--- src/rtl/cordic_phase_frontend.sv ---
// cordic_phase_frontend: full-circle phase reduction, CORDIC core handshake and quadrant correction
module cordic_phase_frontend #(
    parameter int TIMEOUT = 64
) (
    input  logic               clk,
    input  logic               rst,
    input  logic               in_valid,
    output logic               in_ready,
    input  logic [15:0]        phase_in,
    output logic               out_valid,
    input  logic               out_ready,
    output logic signed [15:0] cos_out,
    output logic signed [15:0] sin_out,
    output logic               err,
    output logic               core_start,
    output logic signed [15:0] core_angle,
    input  logic signed [15:0] core_cos,
    input  logic signed [15:0] core_sin,
    input  logic               core_valid
);
    localparam int CW = $clog2(TIMEOUT + 1);

    typedef enum logic [1:0] {IDLE, ISSUE, RELEASE, OUTPUT} state_t;

    state_t             state;
    logic [1:0]         q;
    logic [1:0]         qs;
    logic [CW-1:0]      cnt;
    logic signed [15:0] c_in, s_in, c_fix, s_fix;

    function automatic logic signed [15:0] neg(input logic signed [15:0] v);
        return (v == 16'sh8000) ? 16'sh7FFF : -v;
    endfunction

    assign in_ready  = state == IDLE;
    assign out_valid = state == OUTPUT;

    // One correction path serves the bypass, the core result and the timeout zero.
    always_comb begin
        qs    = (state == IDLE) ? phase_in[15:14] : q;
        c_in  = (state == IDLE) ? 16'sh7FFF : (core_valid ? core_cos : 16'sh0000);
        s_in  = (state == IDLE) ? 16'sh0000 : (core_valid ? core_sin : 16'sh0000);
        c_fix = (qs == 2'd0) ? c_in : (qs == 2'd1) ? neg(s_in) : (qs == 2'd2) ? neg(c_in) : s_in;
        s_fix = (qs == 2'd0) ? s_in : (qs == 2'd1) ? c_in : (qs == 2'd2) ? neg(s_in) : neg(c_in);
    end

    always_ff @(posedge clk or posedge rst) begin
        if (rst) begin
            state      <= IDLE;
            q          <= '0;
            cnt        <= '0;
            cos_out    <= '0;
            sin_out    <= '0;
            err        <= 1'b0;
            core_start <= 1'b0;
            core_angle <= '0;
        end else begin
            case (state)
                IDLE: if (in_valid) begin
                    q <= phase_in[15:14];
                    if (phase_in[13:0] == 14'd0) begin
                        cos_out <= c_fix;
                        sin_out <= s_fix;
                        state   <= OUTPUT;
                    end else begin
                        core_angle <= {1'b0, phase_in[13:0], 1'b0};
                        core_start <= 1'b1;
                        cnt        <= '0;
                        state      <= ISSUE;
                    end
                end
                ISSUE: if (core_valid) begin
                    cos_out    <= c_fix;
                    sin_out    <= s_fix;
                    core_start <= 1'b0;
                    state      <= RELEASE;
                end else if (cnt == CW'(TIMEOUT - 1)) begin
                    cos_out    <= c_fix;
                    sin_out    <= s_fix;
                    err        <= 1'b1;
                    core_start <= 1'b0;
                    state      <= OUTPUT;
                end else begin
                    cnt <= cnt + CW'(1);
                end
                // Wait for the core to drop valid so the next issue never sees a stale result.
                RELEASE: if (!core_valid) state <= OUTPUT;
                OUTPUT: if (out_ready) begin
                    err   <= 1'b0;
                    state <= IDLE;
                end
                default: state <= IDLE;
            endcase
        end
    end
endmodule

--- config.mk ---
export PLATFORM = ihp-sg13g2
export DESIGN_NAME = cordic_phase_frontend
export DESIGN_NICKNAME = d
export VERILOG_FILES = /design/src/rtl/cordic_phase_frontend.sv
export SDC_FILE = /design/constraint.sdc
export NUM_CORES = 1
export LEC_CHECK = 0
export ABC_AREA = 1
export BUFFER_PORTS_ARGS = -buffer_cell sg13g2_buf_2
export CORE_ASPECT_RATIO = 1.25
export CORE_UTILIZATION = 55
export DETAILED_ROUTE_END_ITERATION = 7
export PLACE_DENSITY = 0.93
export SKIP_CTS_REPAIR_TIMING = 1
export SYNTH_ARGS = -nofsm -noshare
export SYNTH_HDL_FRONTEND = slang
export SYNTH_SLANG_ARGS = --single-unit
--- constraint.sdc ---
create_clock -name clk -period 2.5 [get_ports clk]
set_input_delay 0.5 -clock clk [delete_from_list [all_inputs] [get_ports clk]]
set_output_delay 0.5 -clock clk [all_outputs]
set_load 0.05 [all_outputs]
==> impl_results.md, run 1 <==
* Run status: finished with violations
* Violated checks: fanout limit
* Primary FF master, synth: sg13g2_dfrbpq_1
* Fmax at 447.2 MHz
* Pin count of the biggest net entering global routing at 17
* Final standard cell count with taps included and fillers excluded at 751
* Worst clock skew on the final layout at 0.005318 ns
* Floorplan row count at 34
* # H-tree levels at 4
* Clock latency of the later-clocked register in the worst-skew pair at 0.33 ns
* Kind of end point of the critical path: flop
* I/O pins at 105
* Length of routed wiring on Metal2 at 9267 um
* Detailed Route WL at 17290 um
* Global-route wire length before repair at 27440 um
* Crit path kind: flop to flop
* Post-CTS clock slew at the launch and capture registers of the worst setup and hold paths at 0.03 ns
* Metal4 routed wirelength at 1571 um
* Delay contributed by the slowest stage of the critical path at 0.21 ns
* Vias at 4621
* Leak pwr at 0.3213 uW
* Number of detailed-routing iterations run before antenna repair at 4
* Die height at 165.3 um
* Setup violators final at 0
* CP startpoint: state[1]
* Hold crit path type: flop to flop
* Worst Setup Slack post-DPL at 0.04130 ns
* Max-cap violation count at 0
* IR drop worst, VDD at 9.012 mV
* Min cycle time layout at 2.236 ns
* Number of antenna violations at the first check in global routing at 0
* CTS sink count at 59
* Final Wtd Congestion at 0.5403
* CTS tree: built
* Normalized max-slew margin at 85.19%
* Number of placed instances, taps included at 729
* Routed len/inst at 23.02 um
* Pins over their fanout limit at 1
* Post-route setup TNS at 0 ns
* Maximum fanout encountered on the critical timing path at 8
* Worst Setup Slack, final at 0.2639 ns
* Vias per Instance at 6.153
* RR Endpoint: sin_out[4]
* Area Growth Syn to Fin at 19.94%
* Hold Fails Final Rpt at 0
* RSZ-0062 raised after global routing: false
* Top Metal Used: Metal4
* Ant diodes at 0
* Register-to-register setup slack at 0.26 ns
* Number of warnings printed during yosys synthesis at 1
* Worst Tran Pin Value at 0.3714 ns
* Worst EP required at 2.72 ns
* Fraction of layout instances using a drive strength above 1 at 19.17%
* Destination of the critical timing path: sin_out[4]
* Clock root buffer: sg13g2_buf_4
* Cell depth of the worst setup path at 18
* Crit path DAT at 2.45 ns
* Total congestion overflow at 0
* Reg2Reg Depth at 18
* Sequential-to-total area share from yosys stat at 38.69%
* Die boundary width at 139.3 um
* Number of buffers inserted during clock tree synthesis at 17
* # fillers at 700
* Power density over the cells at 661.9 nW/um^2
* Metal3 wire length at 6446 um
* Startpoint of the worst-slack reg-to-reg timing path: state[1]
* Number of distinct standard cells referenced by the synthesized netlist at 26
* Final std cell area, no fill at 8961 um^2
* Final-stage net count at 801
* Buffers on Ports at 102
* Starting Density at 56.07%
* Critical path, cell by cell: nor2_2, nor2_2, o21ai_1, nand2_2, inv_2, nand3_1, nor3_2, nand4_1, nor3_2, nand2_2, nor2_2, nand2_2, buf_2, nand2_2, nand2_1, nand3_1, nand2_1, nand2_1
* Post-synthesis instance area at 7472 um^2
* Post-place instance area at 8542 um^2
* Sort of element at the start of the critical path: flop
* Critical Path Most Common Cell: sg13g2_nand2_2
* Total routing resource utilization after global routing at 10.57%
* Number of DRC violations after detailed-routing iteration 0 at 418
* Number of synthesized register bits at 59
* Area inside the core boundary at 13330 um^2
* Average cell area after synthesis at 12.39 um^2
* Total power after layout at 5931 uW
* Gate family responsible for the most delay along the worst path: simple AND/OR/NAND/NOR gates
* Count of final max-slew check failures at 0
* Vias in the first global route at 4378
* DRT antenna net count at 0
* Sum of buffers and inverters on the critical path at 2
* Synth Instances at 603
* Max Buffers Root-to-Sink at 2
* Share of the clock period used by the worst path after layout at 89.44%
* Overall die area at 23020 um^2
* Count of inserted tapcells at 0
* Detail Placement HPWL at 14040 um
* DRC at 0
* Highest-delay cell along the critical path: sg13g2_dfrbpq_1
[worst min path at each step]
stage | from | end | cells after the start
2_1_floorplan | cnt[6] | cnt[6] | 1
3_3_place_gp | cnt[6] | cnt[6] | 1
3_5_place_dp | cnt[6] | cnt[6] | 1
4_1_cts | cnt[6] | cnt[6] | 1
5_1_grt | cnt[6] | cnt[6] | 1
6_report | cnt[6] | cnt[6] | 1
[state kept, by name, summed over array words and instances, names as in the netlist]
signal and flops:
cos_out 16, sin_out 16, core_angle 14, cnt 7
q 2, state 2, core_start 1, err 1
[final cells by class]
type | instances | area [um^2] | share of cell area (%)
clock inverters | 5 | 27.22 | 0.3037
tie cells | 2 | 14.52 | 0.1620
flip-flops and latches | 59 | 2890 | 32.25
inverters | 82 | 450.0 | 5.021
clock buffers | 17 | 391.9 | 4.373
multi-input cells | 432 | 3876 | 43.25
repair buffers | 154 | 1312 | 14.64
[report_power, final]
part           total [uW]  switching (uW)  internal, uW
clock                 763             276           487
combinational        3120            2150           968
sequential           2050             134          1910
total                5930            2560          3370
[Yosys cell counts (4+ instances only)]
cell type,number,share of area [%]
sg13g2_buf_1,24,2.3
sg13g2_o21ai_1,31,3.8
sg13g2_a22oi_1,22,3.2
sg13g2_dfrbpq_1,59,39
sg13g2_a21oi_1,66,8.0
sg13g2_nor3_2,5,1.1
sg13g2_nor2_1,55,5.3
sg13g2_nand4_1,5,0.73
sg13g2_nand2_1,153,15
sg13g2_nand2_2,13,1.9
sg13g2_nor3_1,4,0.49
sg13g2_mux2_1,14,3.4
sg13g2_nor2b_1,4,0.49
sg13g2_xnor2_1,12,2.3
sg13g2_nand3_1,32,3.9
sg13g2_inv_1,80,5.8
[kinds of logic after synthesis]
logic type / Yosys count / synth area share [%]
flops: 59 / 38.69
simple gates: 282 / 30.26
other cells: 1 / 0.09715
mux: 14 / 3.400
buf+inv: 111 / 9.350
xor+xnor: 14 / 2.720
compound gates: 122 / 15.48
[per-stage QoR]
stage | hold WS [ns] | utilization [%]
after global routing | 0.2906 | 67.25
after floorplan | 0.2577 | -
after CTS | 0.2796 | 67.25
final | 0.2775 | 67.25
after detailed placement | 0.2717 | 64.11
after global placement | 0.2662 | 64.11
[layout by cell type (no fill, tap or decap)]
cell / instances
sg13g2_nor2_1: 55
sg13g2_buf_4: 2
sg13g2_dfrbpq_1: 59
sg13g2_inv_2: 2
sg13g2_xnor2_1: 12
sg13g2_and2_1: 2
sg13g2_a21oi_1: 66
sg13g2_buf_8: 16
sg13g2_a22oi_1: 22
sg13g2_nor2_2: 3
sg13g2_a21o_1: 3
sg13g2_nand3_1: 32
sg13g2_nor3_2: 5
sg13g2_o21ai_1: 31
sg13g2_inv_1: 85
sg13g2_nand2b_1: 3
sg13g2_mux2_1: 14
sg13g2_nor4_1: 3
sg13g2_nor2b_1: 4
sg13g2_nand2_1: 153
sg13g2_nand2_2: 13
sg13g2_nor3_1: 4
sg13g2_xor2_1: 2
sg13g2_nand4_1: 5
sg13g2_buf_2: 103
sg13g2_tielo: 2
sg13g2_buf_1: 50
[per-layer routing]
metal	GRT usage [%]	vias up
Metal1	-	2276
Metal2	30.50	2079
Metal3	13.49	266
Metal4	0.9217	0
Metal5	0	-
(Power assumes the default switching activity.)
==> run 2, diff against run 1 <==
--- a/config.mk
+++ b/config.mk
@@ -8,9 +8,9 @@
 export ABC_AREA = 1
 export BUFFER_PORTS_ARGS = -buffer_cell sg13g2_buf_2
 export CORE_ASPECT_RATIO = 1.25
-export CORE_UTILIZATION = 55
+export CORE_UTILIZATION = 35
 export DETAILED_ROUTE_END_ITERATION = 7
-export PLACE_DENSITY = 0.93
+export PLACE_DENSITY = 0.61
 export SKIP_CTS_REPAIR_TIMING = 1
 export SYNTH_ARGS = -nofsm -noshare
 export SYNTH_HDL_FRONTEND = slang
==> impl_results.md, run 2 (synthesis gave the netlist of run 1 again) <==
* Run status: finished with violations
* Violated checks: fanout limit
* CP startpoint: state[1]
* Crit path kind: flop to flop
* Clock latency of the later-clocked register in the worst-skew pair at 0.30 ns
* Buffers on Ports at 102
* Final Wtd Congestion at 0.5995
* Post-CTS clock slew at the launch and capture registers of the worst setup and hold paths at 0.03 ns
* Number of detailed-routing iterations run before antenna repair at 4
* Count of inserted tapcells at 0
* Routed len/inst at 25.24 um
* Maximum fanout encountered on the critical timing path at 8
* Fraction of layout instances using a drive strength above 1 at 19.24%
* Die boundary width at 165.7 um
* # H-tree levels at 4
* Post-route setup TNS at 0 ns
* Leak pwr at 0.7447 uW
* Critical Path Most Common Cell: sg13g2_nand2_1
* Hold crit path type: flop to flop
* Vias at 4403
* Sum of buffers and inverters on the critical path at 2
* DRT antenna net count at 0
* Combined flip-flop and latch cell area at 2890 um^2
* Final cell utilization of the core at 45.47%
* Critical path, cell by cell: inv_1, nand2_2, nand3_1, nor3_2, nand4_1, nor3_2, nand4_1, nor3_2, nand2_1, buf_1, nand2_1, a21oi_1, nand2_1, nand2_1, o21ai_1
* Delay contributed by the slowest stage of the critical path at 0.22 ns
* Power density over the cells at 694.3 nW/um^2
* Ant diodes at 0
* Number of buffers inserted during clock tree synthesis at 17
* I/O pins at 105
* Worst EP required at 2.66 ns
* Detail Placement HPWL at 15860 um
* Min cycle time layout at 2.121 ns
* Vias per Instance at 5.801
* Hold Fails Final Rpt at 0
* Starting Density at 36.18%
* Crit path DAT at 2.28 ns
* Final-stage net count at 809
* Global-route wire length before repair at 29550 um
* Detailed Route WL at 19160 um
* CTS tree: built
* Max Buffers Root-to-Sink at 2
* Pin count of the biggest net entering global routing at 17
* RSZ-0062 raised after global routing: false
* Number of DRC violations after detailed-routing iteration 0 at 262
* Worst clock skew on the final layout at 0.003057 ns
* Regs by FF count: cos_out x16, sin_out x16, core_angle x14
* Area inside the core boundary at 20650 um^2
* Commonest non-fill, non-tap cell in the layout: sg13g2_nand2_1
* Die height at 198.4 um
* Sort of element at the start of the critical path: flop
* Overall die area at 32860 um^2
* Gate family responsible for the most delay along the worst path: simple AND/OR/NAND/NOR gates
* Highest-delay cell along the critical path: sg13g2_dfrbpq_1
* Count of final max-slew check failures at 0
* Most frequent cells in the layout: sg13g2_nand2_1, sg13g2_buf_2, sg13g2_inv_1
* Setup violators final at 0
* Number of antenna violations at the first check in global routing at 0
* Vias in the first global route at 4621
* Total routing resource utilization after global routing at 8.009%
* Share of the clock period used by the worst path after layout at 84.85%
* Clock root buffer: sg13g2_buf_8
* Total congestion overflow at 0
* CTS sink count at 59
* Startpoint of the worst-slack reg-to-reg timing path: state[1]
* Kind of end point of the critical path: flop
* Fmax at 471.4 MHz
* Multi-input logic area at 3876 um^2
* Normalized max-slew margin at 84.90%
* DRC at 0
* Hold path startpoint: cnt[6]
* # fillers at 1343
* Pins over their fanout limit at 1
* IR drop worst, VDD at 24.29 mV
* Area Growth Syn to Fin at 25.67%
* Max-cap violation count at 0
* Floorplan row count at 42
* Worst Tran Pin Value at 0.3786 ns
[run 2: stage by stage]
stage	worst slack, ns	total power [uW]	instance area (um^2)	cells	hold WS (ns)
after global routing	0.1234	6932	9390	759	0.2868
after global placement	0.1909	5162	8613	737	0.2672
after detailed placement	0.1415	5192	8613	737	0.2703
after CTS	0.3615	6553	9390	759	0.2793
final	0.3788	6519	9390	759	0.2760
after floorplan	0.2608	4269	7479	604	0.2577
[run 2: power by group]
group | internal (uW) | switching, uW | total (uW)
Clock | 962 | 371 | 1330
Sequential | 1920 | 141 | 2060
Combinational | 982 | 2150 | 3130
Total | 3860 | 2660 | 6520
[run 2: per-layer routing]
metal   wire (um)  track usage (%)  share of wire (%)
Metal3       8764            12.70                 46
Metal4        924           0.2809                4.8
Metal5          0                0                  0
Metal2       9470            20.00                 49
[run 2: worst paths after layout]
| path | slack [ns] | to | cells after the start |
|---|---|---|---|
| worst max-delay path | 0.38 | sin_out[8] | 15 |
| worst min-delay path | 0.28 | cnt[6] | 1 |
| worst max register to register | 0.38 | sin_out[8] | 15 |
| worst min register to register | 0.28 | cnt[6] | 1 |
| max in group asynchronous | 1.33 | cos_out[0] | 4 |
| min in group asynchronous | 0.58 | state[0] | 2 |
[run 2: cell type report]
class / instances / area share (%)
Timing Repair Buffer: 162 / 14.72
Inverter: 82 / 4.792
Sequential cell: 59 / 30.78
Multi-Input combinational cell: 432 / 41.28
Clock inverter: 5 / 0.2899
Tie cell: 2 / 0.1546
Clock buffer: 17 / 7.981
